==> src/rtl/spi_slave_bridge_pkg.sv <==
// -----------------------------------------------------------------------------
// spi_pkg
// Shared types and constants for the SPI slave bridge: FSM state encoding,
// the command field values carried in rx_data[9:8], and the default frame
// geometry.
// -----------------------------------------------------------------------------
package spi_pkg;

  localparam int DEF_DATA_W = 8;
  localparam int FRAME_W    = DEF_DATA_W + 2;

  localparam logic [1:0] CMD_WR_ADDR = 2'b00;
  localparam logic [1:0] CMD_WR_DATA = 2'b01;
  localparam logic [1:0] CMD_RD_ADDR = 2'b10;
  localparam logic [1:0] CMD_RD_DATA = 2'b11;

  typedef enum logic [2:0] {
    IDLE      = 3'd0,
    CHK_CMD   = 3'd1,
    WRITE     = 3'd2,
    READ_ADD  = 3'd3,
    READ_DATA = 3'd4
  } spi_state_e;

endpackage

==> src/rtl/spi_slave_bridge_if.sv <==
// -----------------------------------------------------------------------------
// spi_slave_bridge_if
// Bundles the serial pins and the RAM-side frame/response signals.
//   SS_n, MOSI, MISO      : SPI pins (clk is the bit clock, kept outside)
//   rx_data, rx_valid     : received frame towards the RAM
//   tx_data, tx_valid     : read data coming back from the RAM
// Modport slave is the bridge's view; master is the view of the
// environment (SPI master pins plus RAM).
// -----------------------------------------------------------------------------
interface spi_slave_bridge_if #(
  parameter int DATA_W = spi_pkg::DEF_DATA_W
);

  logic              SS_n;
  logic              MOSI;
  logic              MISO;
  logic [DATA_W+1:0] rx_data;
  logic              rx_valid;
  logic [DATA_W-1:0] tx_data;
  logic              tx_valid;

  modport slave (
    input  SS_n,
    input  MOSI,
    output MISO,
    output rx_data,
    output rx_valid,
    input  tx_data,
    input  tx_valid
  );

  modport master (
    output SS_n,
    output MOSI,
    input  MISO,
    input  rx_data,
    input  rx_valid,
    output tx_data,
    output tx_valid
  );

endinterface

==> src/rtl/spi_slave_bridge_tx_shifter.sv <==
// -----------------------------------------------------------------------------
// spi_tx_shifter
// Parallel-to-serial stage for read data. On load the MSB appears on miso at
// once; the remaining bits follow one per cycle, then miso returns to 0 and
// done is raised until the slave select is released.
// Ports:
//   clk, rst : clock, synchronous active-high reset
//   ss_n     : slave select (high clears everything)
//   load     : capture din and start shifting
//   din      : word to send, MSB first
//   miso     : registered serial output
//   busy     : a word is being shifted out
//   done     : the whole word has been shifted out
// -----------------------------------------------------------------------------
module spi_tx_shifter #(
  parameter int DATA_W = 8
) (
  input  logic              clk,
  input  logic              rst,
  input  logic              ss_n,
  input  logic              load,
  input  logic [DATA_W-1:0] din,
  output logic              miso,
  output logic              busy,
  output logic              done
);

  localparam int CW = $clog2(DATA_W + 1);

  logic [DATA_W-1:0] shreg;
  logic [CW-1:0]     cnt;

  always_ff @(posedge clk) begin
    if (rst || ss_n) begin
      shreg <= '0;
      cnt   <= '0;
      miso  <= 1'b0;
      busy  <= 1'b0;
      done  <= 1'b0;
    end else if (load) begin
      // MSB goes out straight away; cnt counts the bits still to follow.
      miso  <= din[DATA_W-1];
      shreg <= {din[DATA_W-2:0], 1'b0};
      cnt   <= CW'(DATA_W - 1);
      busy  <= 1'b1;
      done  <= 1'b0;
    end else if (busy) begin
      if (cnt == '0) begin
        miso <= 1'b0;
        busy <= 1'b0;
        done <= 1'b1;
      end else begin
        miso  <= shreg[DATA_W-1];
        shreg <= {shreg[DATA_W-2:0], 1'b0};
        cnt   <= cnt - 1'b1;
      end
    end
  end

endmodule

==> src/rtl/spi_slave_bridge.sv <==
// -----------------------------------------------------------------------------
// spi_slave_bridge
// SPI slave front end for the single-port RAM. After SS_n falls, one command
// bit chooses write or read; a 10-bit frame is then shifted in MSB first and
// presented to the RAM with a one-cycle rx_valid. A read-address frame arms
// addr_held so the next read frame is treated as read-data; the read-data
// frame waits for the RAM's tx_valid and serialises tx_data onto MISO.
// Ports:
//   clk  : clock, also the SPI bit clock
//   rst  : synchronous active-high reset
//   bus  : spi_slave_bridge_if.slave (SS_n, MOSI, MISO, rx_data, rx_valid,
//          tx_data, tx_valid)
// -----------------------------------------------------------------------------
module spi_slave_bridge
  import spi_pkg::*;
#(
  parameter int DATA_W = 8
) (
  input logic              clk,
  input logic              rst,
  spi_slave_bridge_if.slave bus
);

  localparam int FW = DATA_W + 2;
  localparam int CW = $clog2(FW);

  spi_state_e    state;
  logic [CW-1:0] bit_cnt;
  logic          rx_done;
  logic          addr_held;
  logic          tx_load;
  logic          tx_busy;
  logic          tx_done;

  // The RAM response window opens once the read-data frame has been sent and
  // closes as soon as one word has been accepted.
  assign tx_load = (state == READ_DATA) && rx_done && !tx_busy && !tx_done &&
                   !bus.SS_n && bus.tx_valid;

  always_ff @(posedge clk) begin
    if (rst) begin
      state     <= IDLE;
      bit_cnt   <= '0;
      rx_done   <= 1'b0;
      addr_held <= 1'b0;
      bus.rx_data  <= '0;
      bus.rx_valid <= 1'b0;
    end else begin
      bus.rx_valid <= 1'b0;
      if (bus.SS_n) begin
        // Deselect aborts any partial frame; addr_held survives on purpose.
        state   <= IDLE;
        bit_cnt <= '0;
        rx_done <= 1'b0;
      end else begin
        case (state)
          IDLE: state <= CHK_CMD;
          CHK_CMD: begin
            bit_cnt <= '0;
            rx_done <= 1'b0;
            if (!bus.MOSI)      state <= WRITE;
            else if (addr_held) state <= READ_DATA;
            else                state <= READ_ADD;
          end
          WRITE, READ_ADD, READ_DATA: begin
            // Once the frame is complete MOSI is ignored until deselect.
            if (!rx_done) begin
              bus.rx_data <= {bus.rx_data[FW-2:0], bus.MOSI};
              if (bit_cnt == CW'(FW - 1)) begin
                bus.rx_valid <= 1'b1;
                rx_done      <= 1'b1;
                bit_cnt      <= '0;
                if (state == READ_ADD)  addr_held <= 1'b1;
                if (state == READ_DATA) addr_held <= 1'b0;
              end else begin
                bit_cnt <= bit_cnt + 1'b1;
              end
            end
          end
          default: state <= IDLE;
        endcase
      end
    end
  end

  spi_tx_shifter #(
    .DATA_W (DATA_W)
  ) u_tx (
    .clk  (clk),
    .rst  (rst),
    .ss_n (bus.SS_n),
    .load (tx_load),
    .din  (bus.tx_data),
    .miso (bus.MISO),
    .busy (tx_busy),
    .done (tx_done)
  );

endmodule

==> src/flat_wrapper.sv <==
// flat-port wrapper written by rule: the top's interface ports become plain ports
module spi_slave_bridge_flat import spi_pkg::*;
#(
  parameter int DATA_W = 8
)
  (clk, rst, bus_SS_n, bus_MOSI, bus_MISO, bus_rx_data, bus_rx_valid, bus_tx_data, bus_tx_valid);
  spi_slave_bridge_if #(.DATA_W(DATA_W)) bus_i ();
  input logic clk;
  input logic rst;
  input wire logic [$bits(bus_i.SS_n)-1:0] bus_SS_n;
  input wire logic [$bits(bus_i.MOSI)-1:0] bus_MOSI;
  output wire logic [$bits(bus_i.MISO)-1:0] bus_MISO;
  output wire logic [$bits(bus_i.rx_data)-1:0] bus_rx_data;
  output wire logic [$bits(bus_i.rx_valid)-1:0] bus_rx_valid;
  input wire logic [$bits(bus_i.tx_data)-1:0] bus_tx_data;
  input wire logic [$bits(bus_i.tx_valid)-1:0] bus_tx_valid;
  assign bus_i.SS_n = bus_SS_n;
  assign bus_i.MOSI = bus_MOSI;
  assign bus_MISO = bus_i.MISO;
  assign bus_rx_data = bus_i.rx_data;
  assign bus_rx_valid = bus_i.rx_valid;
  assign bus_i.tx_data = bus_tx_data;
  assign bus_i.tx_valid = bus_tx_valid;
  spi_slave_bridge #(.DATA_W(DATA_W)) u_core (.clk(clk), .rst(rst), .bus(bus_i));
endmodule
==> config.mk <==
export PLATFORM = ihp-sg13g2
export DESIGN_NAME = spi_slave_bridge_flat
export DESIGN_NICKNAME = d
export VERILOG_FILES = /design/src/rtl/spi_slave_bridge_pkg.sv /design/src/rtl/spi_slave_bridge_if.sv /design/src/rtl/spi_slave_bridge_tx_shifter.sv /design/src/rtl/spi_slave_bridge.sv /design/src/flat_wrapper.sv
export SDC_FILE = /design/constraint.sdc
export NUM_CORES = 1
export LEC_CHECK = 0
export ABC_AREA = 1
export BUFFER_PORTS_ARGS = -buffer_cell sg13g2_buf_2
export CAP_MARGIN = 20
export CELL_PAD_IN_SITES_DETAIL_PLACEMENT = 0
export CELL_PAD_IN_SITES_GLOBAL_PLACEMENT = 1
export CORE_ASPECT_RATIO = 0.6
export CORE_MARGIN = 17
export CORE_UTILIZATION = 44
export CTS_CLUSTER_SIZE = 6
export DETAILED_ROUTE_END_ITERATION = 12
export PLACE_DENSITY = 0.87
export SYNTH_ARGS = -nofsm -noshare
export SYNTH_HDL_FRONTEND = slang
export SYNTH_HIERARCHICAL = 1
export SYNTH_SLANG_ARGS = --single-unit
==> constraint.sdc <==
create_clock -name clk -period 1.3 [get_ports clk]
set_input_delay 0.13 -clock clk [delete_from_list [all_inputs] [get_ports clk]]
set_output_delay 0.13 -clock clk [all_outputs]
set_load 0.01 [all_outputs]
# After elaboration in Yosys (flattened, before gate mapping)
# Cells that the tools add are included.
# word_totals
ff_bits	34
input_bits	13
out_inout_bits	12
word_cells	72
# classes
addsub	2
n_eq_ne	7
muxes	23
n_bitwise	4
reduce_logical	24
# ops
op	count
8-bit 2-to-1 mux	3
3-bit 2-to-1 mux	5
1-bit 2-to-1 mux	10
3-bit case mux with 3 select lines	1
4-bit 2-to-1 mux	2
4-bit case mux with 2 select lines	1
2-bit AND reduction	4
3-bit by 2-bit == test with 1-bit output (second input constant)	2
2-bit nonzero test	3
1-bit logical AND	5
5-bit AND reduction	1
4-bit by 1-bit adder with 4-bit output (second input constant)	1
4-bit == test (second input constant)	1
4-bit logical NOT	1
1-bit NOT	4
2-bit OR reduction	2
4-bit OR reduction	1
4-bit by 1-bit subtractor with 4-bit output (second input constant)	1
3-bit by 1-bit == test with 1-bit output (second input constant)	1
3-bit == test (second input constant)	1
1-bit logical NOT	3
3-bit logical NOT	1
3-bit AND reduction	1
3-bit OR reduction	1
4 further kinds	4

# Longest topological paths before layout
# Gate-level depths: netlist of the first run.
# depth
word_depth	8
ltp_mapped	10
ltp_nobuf	10

# Hierarchy
# Netlist of the first run, hierarchy kept.
# modules_own_cells
mod	instances	cells_per_inst	area_each_um2	seq_area_each_um2
spi_slave_bridge	1	127	1847.0	979.8
spi_tx_shifter	1	88	1313.6	685.8

# Worst setup path after synthesis of the first run
# Ideal clock, no wire load.
# synth_path
kind	register to register
start	reg u_core.state[1]
end	reg u_core.u_tx.shreg[3]
setup_time_ns	0.124
t_arrival_ns	1.045
required_time_ns	1.176
path_slack_ns	0.131
path_stages_with_launch	9
n_path_buf	1
synth_period_minus_slack_ns	1.169
path_cell_list	dfrbpq_1 inv_2 nand3_1 inv_1 and4_1 buf_1 mux2_1 nand2_1 a21oi_1
# synth_via
elab_chain_len	8
elab_cells_between_ends	10
cone_classes	eq/ne (2); mux (1); reduce/logical (7)
# synth_rtl
item	line_no	rtl
start, declared	spi_slave_bridge.sv:27	spi_state_e state;
start signal, assigned	spi_slave_bridge.sv:42	state <= IDLE;
start signal, assigned	spi_slave_bridge.sv:52	state <= IDLE;
start signal, assigned	spi_slave_bridge.sv:57	IDLE: state <= CHK_CMD;
3-bit == test (*)	spi_slave_bridge.sv:37	assign tx_load = (state == READ_DATA) && rx_done && !tx_busy && !tx_done &&
1-bit logical AND (*) (4 in a row)	spi_slave_bridge.sv:37	
1-bit logical AND (*)	spi_slave_bridge.sv:38	!bus.SS_n && bus.tx_valid;
named net u_core.tx_load	spi_slave_bridge.sv:31	logic tx_load;
2-bit by 1-bit inequality test with 1-bit output (no source line) / 2-bit nonzero test (equally long branches)	n/a	
2-bit AND reduction (no source line)	n/a	
end signal, assigned	spi_slave_bridge_tx_shifter.sv:43	shreg <= {din[DATA_W-2:0], 1'b0};
end signal, assigned	spi_slave_bridge_tx_shifter.sv:54	shreg <= {shreg[DATA_W-2:0], 1'b0};
end, declared	spi_slave_bridge_tx_shifter.sv:30	logic [DATA_W-1:0] shreg;
# Mark *: on every way through the listed nets, which the timed path passes. The rest lies on a longest branch.
# A chain may end at the register's enable or synchronous reset.

# Worst setup path after layout of the first run
# layout_path
start	reg u_core.state[1]
end	reg u_core.u_tx.cnt[1]
# layout_via
elab_chain_len	8
elab_cells_between_ends	10
cone_classes	eq/ne (2); mux (1); reduce/logical (7)
# layout_rtl
item	line_no	rtl
3-bit == test (*)	spi_slave_bridge.sv:37	
1-bit logical AND (*) (4 in a row)	spi_slave_bridge.sv:37	
1-bit logical AND (*)	spi_slave_bridge.sv:38	
named net u_core.tx_load	spi_slave_bridge.sv:31	
2-bit by 1-bit inequality test with 1-bit output (no source line) / 2-bit nonzero test (equally long branches)	n/a	
2-bit AND reduction (no source line)	n/a	
end signal, assigned	spi_slave_bridge_tx_shifter.sv:44	cnt <= CW'(DATA_W - 1);
end signal, assigned	spi_slave_bridge_tx_shifter.sv:55	cnt <= cnt - 1'b1;
end, declared	spi_slave_bridge_tx_shifter.sv:31	logic [CW-1:0] cnt;
# Marked as above.

==> results.py, run 1 <==
metrics = {
    "sta": {
        "max_freq_mhz": 842,
        "finClkSkew_ns": 0.00418,
        "finalWorstPathRequiredPeriod_ns": 1.19,
        "setup_slack_ns": 0.112,
        "finalHoldViolCount": 0,
        "setup_violations": 0,
        "tightest_slew_ns": 0.217,
        "max-slew-margin-rel": 0.914,
        "drv_slew": 0,
        "rsz0062_at_grt": "false",
        "drv_fanout": 0,
        "period_share": 0.914,
        "finalSetupTns_ns": 0,
    },
    "place": {
        "port_buffers": 24,
        "place.gp.congestion": 0.467,
        "hpwl_mm": 3.94,
        "pre_cts_ws_ns": 0.140,
    },
    "logic_synthesis": {
        "synth_comb_area_leader": "simple AND/OR/NAND/NOR gates",
        "synth-simple-area-share": 0.235,
        "synth_area_mm2": 0.00316,
        "synth-seq-cells": 34,
        "yosys_warnings": 5,
        "synthXorXnorAreaFrac": 0.00919,
        "synth.area.mux_share": 0.0230,
        "ys_types": 24,
        "synth_compound_area_frac": 0.125,
        "syn_area_per_cell_um2": 14.7,
        "ys_seq_area_frac": 0.527,
        "synth_cells": 215,
    },
    "layout": {
        "layout_common_cells": "inv_1 (38), nand2_1 (38), dfrbpq_1 (34), tiehi (34), a21oi_1 (26)",
        "diodes": 0,
        "drive_above_1_share": 0.139,
        "syn_to_final_growth_pct": 20.8,
        "fillers": 389,
        "utilization": 0.579,
        "final_nets": 303,
    },
    "pwr": {
        "peakVddDrop_mv": 4.60,
        "cellPowerDensity_mw_per_mm2": 533,
        "p_leak_nw": 183,
    },
    "global_routing": {
        "use_metal4": 0,
        "grt_max_degree": 9,
        "top_usage_layer": "Metal2",
        "overflow": 0,
        "grt_pass1_vias": 1566,
        "antenna_found_initial": 0,
        "metal3_usage": 0.0992,
        "grt_pass1_wl_mm": 8.49,
        "groute.usage.overall": 0.0546,
        "gr-usage-metal2": 0.122,
    },
    "clock_tree": {
        "htree_num_levels": 3,
        "cts.clk_slew.worst_paths_ns": 0.04,
        "worst_skew_pair.late_latency_ns": 0.23,
        "tritoncts": "done",
        "hold_buffers": 0,
        "cts.path.max_buffers": 2,
        "cts_root_buf": "buf_4",
        "cts.sinks": 34,
        "cts_resized": 0,
        "postCtsSetupBuffers": 0,
        "numCtsBuffers": 9,
    },
    "critical_path": {
        "crit_family": "simple AND/OR/NAND/NOR gates",
        "slowest_stage": "dfrbpq_1",
        "cp_max_fo": 8,
        "crit_arrival_ns": 1.29,
        "path_buf_inv": 4,
        "end_kind": "register",
        "path_cells": "inv_2 -> nand3_1 -> inv_1 -> and4_1 -> buf_2 -> buf_1 -> nor3_1 -> nand2_1 -> nand2_1 -> nor2_1",
        "path_class": "reg -> reg",
        "cp_common_cell": "nand2_1",
        "slowest_delay_ns": 0.22,
        "start_kind": "register",
        "cp.required_ns": 1.40,
    },
    "die": {
        "die_w_um": 143,
        "rows": 16,
        "core_mm2": 0.00659,
        "ios": 25,
        "tapCellCount": 0,
        "start_util": 0.480,
        "fp.dieH_um": 99.7,
        "die-area_mm2": 0.0143,
    },
    "run": {
        "drv_cap": 0,
    },
    "outcome": {
        "status": "completed",
    },
    "routing": {
        "routed-via-count": 1462,
        "drc": 0,
        "vias_per_cell": 4.97,
        "routed_wl_mm": 5.06,
        "first_pass_iters": 5,
        "ant_nets": 0,
        "drt_iter0_drc": 42,
        "avgRoutedWirePerCell_um": 17.2,
    },
    "min_path": {
        "hold_class": "in -> reg",
    },
}
==> layout make-up <==
cell class / count / area [um^2] / share of cell area
Timing Repair Buffer: 37 / 314 / 0.0822
Clock buffer: 9 / 131 / 0.0342
Inverter: 34 / 189 / 0.0494
Sequential cell: 34 / 1670 / 0.436
Multi-Input combinational cell: 140 / 1240 / 0.325
Clock inverter: 6 / 32.7 / 0.00856
Tie cell: 34 / 247 / 0.0646
==> final timing paths <==
path	startpoint	endpoint	slack [ns]	cells after the start
setup / recovery	u_core/state[1]	u_core/u_tx/cnt[1]	0.11	10
hold / removal	rst	u_core/bus.rx_valid	0.05	2
setup reg to reg	u_core/state[1]	u_core/u_tx/cnt[1]	0.11	10
hold reg to reg	u_core/u_tx/cnt[3]	u_core/u_tx/cnt[3]	0.29	2
==> synth_stat cells <==
cell type | number | area share
mux2_1 | 4 | 0.023
nor2b_1 | 2 | 0.0057
nor2_2 | 1 | 0.0034
dfrbpq_1 | 34 | 0.53
o21ai_1 | 15 | 0.043
tiehi | 2 | 0.0046
nor2_1 | 17 | 0.039
nand2b_1 | 3 | 0.0086
buf_2 | 1 | 0.0029
buf_1 | 2 | 0.0046
xor2_1 | 1 | 0.0046
inv_1 | 32 | 0.055
nor3_1 | 6 | 0.017
a22oi_1 | 2 | 0.0069
and4_1 | 1 | 0.0046
and2_1 | 1 | 0.0029
nand2_2 | 4 | 0.014
inv_2 | 2 | 0.0046
nand3_1 | 16 | 0.046
nand2_1 | 38 | 0.087
xnor2_1 | 1 | 0.0046
nand4_1 | 2 | 0.0069
a21oi_1 | 26 | 0.075
buf_4 | 2 | 0.0092
==> power breakdown <==
part           internal [W]  switching, W  total (W)
logic             0.0000283     0.0000522  0.0000806
registers           0.00143    0.00000670    0.00143
clock network      0.000267      0.000252   0.000519
total               0.00172      0.000311    0.00203
==> kinds of logic (layout without fill, tap and decap cells) <==
logic type | after synthesis | after routing
buffers and inverters | 39 | 86
AOI/OAI and AO/OA | 43 | 43
DFF | 34 | 34
xor gates and xnor gates | 2 | 2
other | 2 | 34
and+or+nand+nor | 91 | 91
muxes | 4 | 4
==> routing by layer <==
layer / routed length [um] / share of wire / vias up
Metal2: 2420 / 0.48 / 602
Metal3: 2530 / 0.50 / 18
Metal5: 7 / 0.0014 / -
Metal4: 94 / 0.019 / 2
Metal1: - / - / 840
==> state kept, by name, indices dropped and copies added (netlist names) <==
register,cells
u_core/bit_cnt,4
u_core/u_tx/cnt,4
u_core/u_tx/done,1
u_core/bus.rx_data,10
u_core/u_tx/shreg,7
u_core/rx_done,1
u_core/bus.rx_valid,1
u_core/state,3
u_core/u_tx/miso,1
u_core/u_tx/busy,1
u_core/addr_held,1
==> worst register-to-register path, delay by kind of cell (launching register included) <==
kind                   cells  stage delay, ns
buffers and inverters      4            0.39
DFF                        1            0.22
and+or+nand+nor            6            0.45
==> per-stage QoR <==
| stage | power (W) | instance area [um^2] | std cells | hold WS [ns] |
|---|---|---|---|---|
| after floorplan | 0.00150 | 3390 | 247 | 0.189 |
| after global placement | 0.00153 | 3650 | 279 | 0.278 |
| after detailed placement | 0.00153 | 3650 | 279 | 0.277 |
| after CTS | 0.00205 | 3820 | 294 | 0.0423 |
| after global routing | 0.00211 | 3820 | 294 | 0.0229 |
| final | 0.00203 | 3820 | 294 | 0.0543 |
(Power assumes the default switching activity.)
==> run 2: changes to the inputs <==
- CORE_UTILIZATION: 44 -> 35
- PLACE_DENSITY: 0.87 -> 0.73
==> run 2 against run 1 <==
  * Critical path depth grew 1
  * Clock skew about the same
  * Worst setup slack gained 0.043 ns
  * Die area grew 18%
  * Sequential power barely moved
  * Fmax up 3.7%
  * Via count shrank 0.21%
  * Global-route usage decreased by 0.69 points
  * Power up 0.45%
  * Cell area is 0.62% higher
  * Clock power is 2% higher
  * Count of clock-buffer cells in the layout unchanged
  * Highest routed layer is now Metal4
==> results.py, run 2 (synthesis results as in run 1) <==
metrics = {
    "place": {
        "placed_area_mm2": 0.00368,
        "hpwl_mm": 4.18,
        "place.gp.congestion": 0.484,
        "port_buffers": 24,
    },
    "die": {
        "rows": 18,
        "ios": 25,
        "start_util": 0.380,
        "tapCellCount": 0,
        "die-area_mm2": 0.0169,
        "fp.dieH_um": 108,
        "die_w_um": 157,
        "core_mm2": 0.00833,
    },
    "layout": {
        "fillers": 546,
        "largest_reg_flops": 10,
        "syn_to_final_growth_pct": 21.5,
        "fin_area_mm2": 0.00384,
        "register_area_mm2": 0.00167,
        "layout_common_cells": "inv_1 (38), nand2_1 (38), dfrbpq_1 (34), tiehi (34)",
        "largest_register": "u_core/bus.rx_data",
        "multi_input_area_mm2": 0.00124,
        "drive_above_1_share": 0.141,
        "top_regs": "u_core/bus.rx_data: 10 flops, u_core/u_tx/shreg: 7 flops",
        "final_nets": 306,
        "diodes": 0,
    },
    "critical_path": {
        "path_cells": "inv_2 -> nand3_1 -> inv_1 -> and4_1 -> inv_1 -> buf_2 -> o21ai_1 -> nor2b_1 -> nand2_1 -> nand2_1 -> nor2_1",
        "start_kind": "register",
        "slowest_stage": "dfrbpq_1",
        "cp.required_ns": 1.40,
        "reg2reg_to": "u_core/u_tx/cnt[2]",
        "reg2reg_slack_ns": 0.15,
        "cp_max_fo": 8,
        "path_class": "reg -> reg",
        "r2r_cells": 11,
        "r2r-start": "u_core/state[1]",
        "crit_arrival_ns": 1.24,
        "slowest_delay_ns": 0.21,
        "end_kind": "register",
    },
    "routing": {
        "first_pass_iters": 4,
        "routed_wl_mm": 5.28,
        "avgRoutedWirePerCell_um": 17.8,
        "routed-via-count": 1459,
        "ant_nets": 0,
        "vias_per_cell": 4.91,
        "drc": 0,
        "drt_iter0_drc": 71,
    },
    "global_routing": {
        "antenna_found_initial": 0,
        "groute.usage.overall": 0.0477,
        "metal3_usage": 0.0928,
        "grt_max_degree": 9,
        "top_usage_layer": "Metal2",
        "grt_pass1_wl_mm": 8.69,
        "grt_pass1_vias": 1572,
        "use_metal4": 0,
        "gr-usage-metal2": 0.0981,
        "overflow": 0,
    },
    "sta": {
        "setup_violations": 0,
        "finalWorstPathRequiredPeriod_ns": 1.15,
        "drv_slew": 0,
        "period_share": 0.881,
        "rsz0062_at_grt": "false",
        "max_freq_mhz": 873,
        "max-slew-margin-rel": 0.922,
        "finalHoldViolCount": 0,
        "tightest_slew_ns": 0.195,
        "finalSetupTns_ns": 0,
        "finClkSkew_ns": 0.00455,
        "drv_fanout": 0,
    },
    "min_path": {
        "hold_end": "u_core/bus.rx_valid",
        "holdCritStartpoint": "rst",
        "hold_class": "in -> reg",
        "hold_depth": 2,
    },
    "pwr": {
        "cellPowerDensity_mw_per_mm2": 532,
        "peakVddDrop_mv": 3.96,
        "p_leak_nw": 284,
    },
    "clock_tree": {
        "numCtsBuffers": 9,
        "cts.clk_slew.worst_paths_ns": 0.04,
        "cts.sinks": 34,
        "htree_num_levels": 3,
        "cts.path.max_buffers": 2,
        "cts_root_buf": "buf_4",
        "tritoncts": "done",
        "postCtsSetupBuffers": 0,
        "worst_skew_pair.late_latency_ns": 0.22,
    },
    "outcome": {
        "status": "completed",
    },
    "run": {
        "drv_cap": 0,
    },
}
[run 2: cell types whose count changed in the layout (fill, tap and decap cells not counted), sizes merged]
cell / change
buf: +3
[run 2: area by class of cell]
class                   count  area share
clock buffers               9      0.0340
tie cells                  34      0.0642
clock inverters             6     0.00850
flip-flops and latches     34       0.434
inverters                  34      0.0491
multi-input cells         140       0.323
repair buffers             40      0.0879
[run 2: power breakdown]
group | internal [W] | switching, W | total (W)
combinational | 0.0000287 | 0.0000525 | 0.0000812
sequential | 0.00143 | 0.00000637 | 0.00143
clock | 0.000267 | 0.000261 | 0.000528
[run 2: worst max path at each step]
stage          slack [ns]             from  cells after the start                    to
3_5_place_dp         0.13  u_core/state[1]                      8  u_core/u_tx/shreg[3]
5_1_grt             0.008  u_core/state[1]                     11    u_core/u_tx/cnt[2]
6_report             0.15  u_core/state[1]                     11    u_core/u_tx/cnt[2]
4_1_cts              0.12  u_core/state[1]                      8  u_core/u_tx/shreg[3]
2_1_floorplan        0.13  u_core/state[1]                      8  u_core/u_tx/shreg[3]
3_3_place_gp         0.17  u_core/state[1]                      8  u_core/u_tx/shreg[3]
[run 2: critical path: cells and delay by family (launching register included)]
family	cells	cell delay, ns
AOI/OAI and AO/OA	1	0.05
and+or+nand+nor	6	0.47
DFF	1	0.21
buffers and inverters	4	0.29
[run 2: stage by stage]
step,std cells,setup WS [ns],util,hold slack (ns),power (W)
final,297,0.155,0.461,0.0636,0.00204
after global routing,297,0.00751,0.461,0.0454,0.00214
after CTS,297,0.118,0.461,0.0545,0.00207
after detailed placement,282,0.126,0.441,0.279,0.00153
after global placement,282,0.174,0.441,0.278,0.00153
after floorplan,247,0.131,-,0.189,0.00150
[run 2: timing repair]
| action | 4_1_cts | 5_1_grt |
|---|---|---|
| endpoints found under the setup margin | 0 | 2 |
| resized for setup | 0 | 1 |
| hold buffers | 0 | 0 |
[run 2: layer usage]
layer / part of all wire / wire length [um]
Metal4: 0.0068 / 36
Metal3: 0.53 / 2820
Metal2: 0.46 / 2420
Metal5: 0 / 0
==> run 3: changes to the inputs <==
- PLACE_DENSITY: 0.73 -> 0.64
- SYNTH_HIERARCHICAL: 1 -> default
==> run 3 against run 2 <==
  * Clock skew rose by 0.0012 ns
  * Sequential share of layout area grew 1.7 points
  * Count of clock-buffer cells in the layout is the same
  * Critical path depth is 4 lower
  * Combinational power is 2% lower
  * Wire length shrank 0.28%
  * First-iteration DRC count is 63% lower
  * Largest power group unchanged
  * Flip-flop and latch count did not move
  * Cell count fell by 6.7%
  * Critical path type unchanged
  * Clock power is 0.9% lower
  * Power shrank 0.30%
==> results.py, run 3 <==
metrics = {
    "sta": {
        "finalSetupTns_ns": 0,
        "finalWorstPathRequiredPeriod_ns": 1.12,
        "drv_slew": 0,
        "finClkSkew_ns": 0.00571,
        "period_share": 0.864,
        "max_freq_mhz": 890,
        "tightest_slew_ns": 0.267,
        "rsz0062_at_grt": "false",
        "max-slew-margin-rel": 0.894,
        "setup_violations": 0,
        "drv_fanout": 0,
        "finalHoldViolCount": 0,
    },
    "routing": {
        "first_pass_iters": 4,
        "routed_wl_mm": 5.26,
        "ant_nets": 0,
        "drt_iter0_drc": 26,
        "avgRoutedWirePerCell_um": 19.0,
        "routed-via-count": 1401,
        "dr_wl_metal4_um": 22,
        "vias_per_cell": 5.06,
        "routed-wl-metal3_mm": 2.85,
        "metal2_length_mm": 2.38,
        "drc": 0,
    },
    "logic_synthesis": {
        "synth_cells": 201,
        "synth_top_area_cell": "dfrbpq_1",
        "post-synth-top-count-cell": "nand2_1",
        "ys_types": 22,
        "synth_area_leaders": "dfrbpq_1 (54%), a21oi_1 (9.8%), nand2_1 (8.3%)",
        "synth_area_mm2": 0.00306,
        "synth-seq-cells": 34,
        "yosys-top-cells-count": "nand2_1 (35), dfrbpq_1 (34), a21oi_1 (33)",
        "synthFlopType": "dfrbpq_1",
        "yosys_warnings": 1,
        "ys_seq_area_frac": 0.545,
        "yosysTopAreaCellShare": 0.545,
        "syn_area_per_cell_um2": 15.2,
    },
    "pwr": {
        "switching_share": 0.154,
        "p_sw_w": 0.000314,
        "finalPower_w": 0.00204,
        "comb_power_share": 0.039,
        "peakVddDrop_mv": 4.38,
        "internal_power_w": 0.00172,
        "clockPowerShare": 0.257,
        "cellPowerDensity_mw_per_mm2": 551,
        "p_leak_nw": 286,
        "p_seq_frac": 0.704,
    },
    "global_routing": {
        "antenna_found_initial": 0,
        "overflow": 0,
        "grt_pass1_wl_mm": 8.70,
        "grt_max_degree": 9,
        "grt_pass1_vias": 1566,
        "groute.usage.overall": 0.0493,
    },
    "critical_path": {
        "crit_arrival_ns": 1.23,
        "end_kind": "register",
        "cp.required_ns": 1.40,
        "start_kind": "register",
        "cp_max_fo": 8,
        "slowest_stage": "dfrbpq_1",
        "startpoint": "u_core.state[2]",
        "path_class": "reg -> reg",
        "slowest_delay_ns": 0.21,
        "crit_family": "simple AND/OR/NAND/NOR gates",
        "cp_common_cell": "nor2b_2",
        "r2r-start": "u_core.state[2]",
        "path_cells": "inv_2 -> nor3_2 -> nor2b_2 -> nor2b_2 -> buf_1 -> o21ai_1 -> a21oi_1",
        "path_buf_inv": 2,
    },
    "die": {
        "core_mm2": 0.00816,
        "rows": 18,
        "fp.dieH_um": 106,
        "die-area_mm2": 0.0165,
        "start_util": 0.374,
        "tapCellCount": 0,
        "die_w_um": 155,
        "ios": 25,
    },
    "clock_tree": {
        "tritoncts": "done",
        "cts_root_buf": "buf_4",
        "cts.sinks": 34,
        "cts.clk_slew.worst_paths_ns": 0.04,
        "htree_num_levels": 3,
        "hold_buffers": 0,
        "cts.path.max_buffers": 2,
        "postCtsSetupBuffers": 0,
        "cts_resized": 0,
        "numCtsBuffers": 9,
        "worst_skew_pair.late_latency_ns": 0.23,
    },
    "layout": {
        "top_regs": "u_core.bus.rx_data: 10 flops, u_core.u_tx.shreg: 7 flops",
        "final_common_cell": "nand2_1",
        "largest_register": "u_core.bus.rx_data",
        "syn_to_final_growth_pct": 20.9,
        "final_nets": 286,
        "drive_above_1_share": 0.152,
        "largest_reg_flops": 10,
        "layout_common_cells": "nand2_1 (35), dfrbpq_1 (34), tiehi (34)",
        "diodes": 0,
    },
    "place": {
        "place.gp.congestion": 0.456,
        "hpwl_mm": 4.12,
        "port_buffers": 24,
    },
    "min_path": {
        "hold_class": "in -> reg",
        "holdCritStartpoint": "rst",
    },
    "outcome": {
        "status": "completed",
    },
    "run": {
        "drv_cap": 0,
    },
}
run 3: cell count changes in the layout (fill, tap and decap cells not counted), moves of 2 or more:
cell | previous run | this run
nand2_2 | 4 | 0
mux2_1 | 4 | 0
nor2b_1 | 2 | 10
nand2_1 | 38 | 35
buf_2 | 26 | 24
nor2b_2 | 0 | 2
inv_1 | 38 | 24
buf_1 | 14 | 7
a21oi_1 | 26 | 33
nand3_1 | 16 | 12
run 3: cell families (layout without fill, tap and decap cells):
family / Yosys count / after routing / share of synthesized area
simple gates: 91 / 91 / 0.245
other cells: 1 / 34 / 0.00237
xor+xnor: 1 / 1 / 0.00475
buf+inv: 25 / 68 / 0.0570
flops: 34 / 34 / 0.545
compound gates: 49 / 49 / 0.146
run 3: stage by stage:
stage / std cells / instance area, um^2 / util / setup WS, ns / hold slack [ns]
floorplan: 234 / 3300 / - / 0.419 / 0.183
global placement: 262 / 3530 / 0.433 / 0.218 / 0.289
detailed placement: 262 / 3530 / 0.433 / 0.184 / 0.279
CTS: 277 / 3700 / 0.453 / 0.160 / 0.0403
global route: 277 / 3700 / 0.453 / 0.0654 / 0.0355
finish: 277 / 3700 / 0.453 / 0.176 / 0.0505
run 3: power groups by stage:
stage                     sequential [W]  clock [W]  combinational (W)
after CTS                        0.00143   0.000544          0.0000792
after global routing             0.00143   0.000593          0.0000923
after detailed placement         0.00145          0          0.0000788
after global placement           0.00145          0          0.0000813
after floorplan                  0.00145          0          0.0000445
final                            0.00143   0.000523          0.0000797
run 3: worst paths after layout:
kind	slack (ns)	end	cells after the start
setup reg to reg	0.18	u_core.bus.rx_data[3]	7
hold / removal	0.05	u_core.addr_held	2
setup / recovery	0.18	u_core.bus.rx_data[3]	7
hold reg to reg	0.30	u_core.bus.rx_data[1]	2
run 3: cell type report:
cell class	count	area, um^2
fillers	531	4470
flip-flops and latches	34	1670
multi-input cells	141	1210
repair buffers	32	292
tie cells	34	247
clock buffers	9	131
inverters	21	120
clock inverters	6	32.7
run 3: routing by layer:
layer,part of all wire,vias to the layer above,global-route usage
Metal4,0.0042,0,0
Metal5,0,-,0
Metal2,0.45,597,0.0986
Metal1,-,800,-
Metal3,0.54,4,0.0978
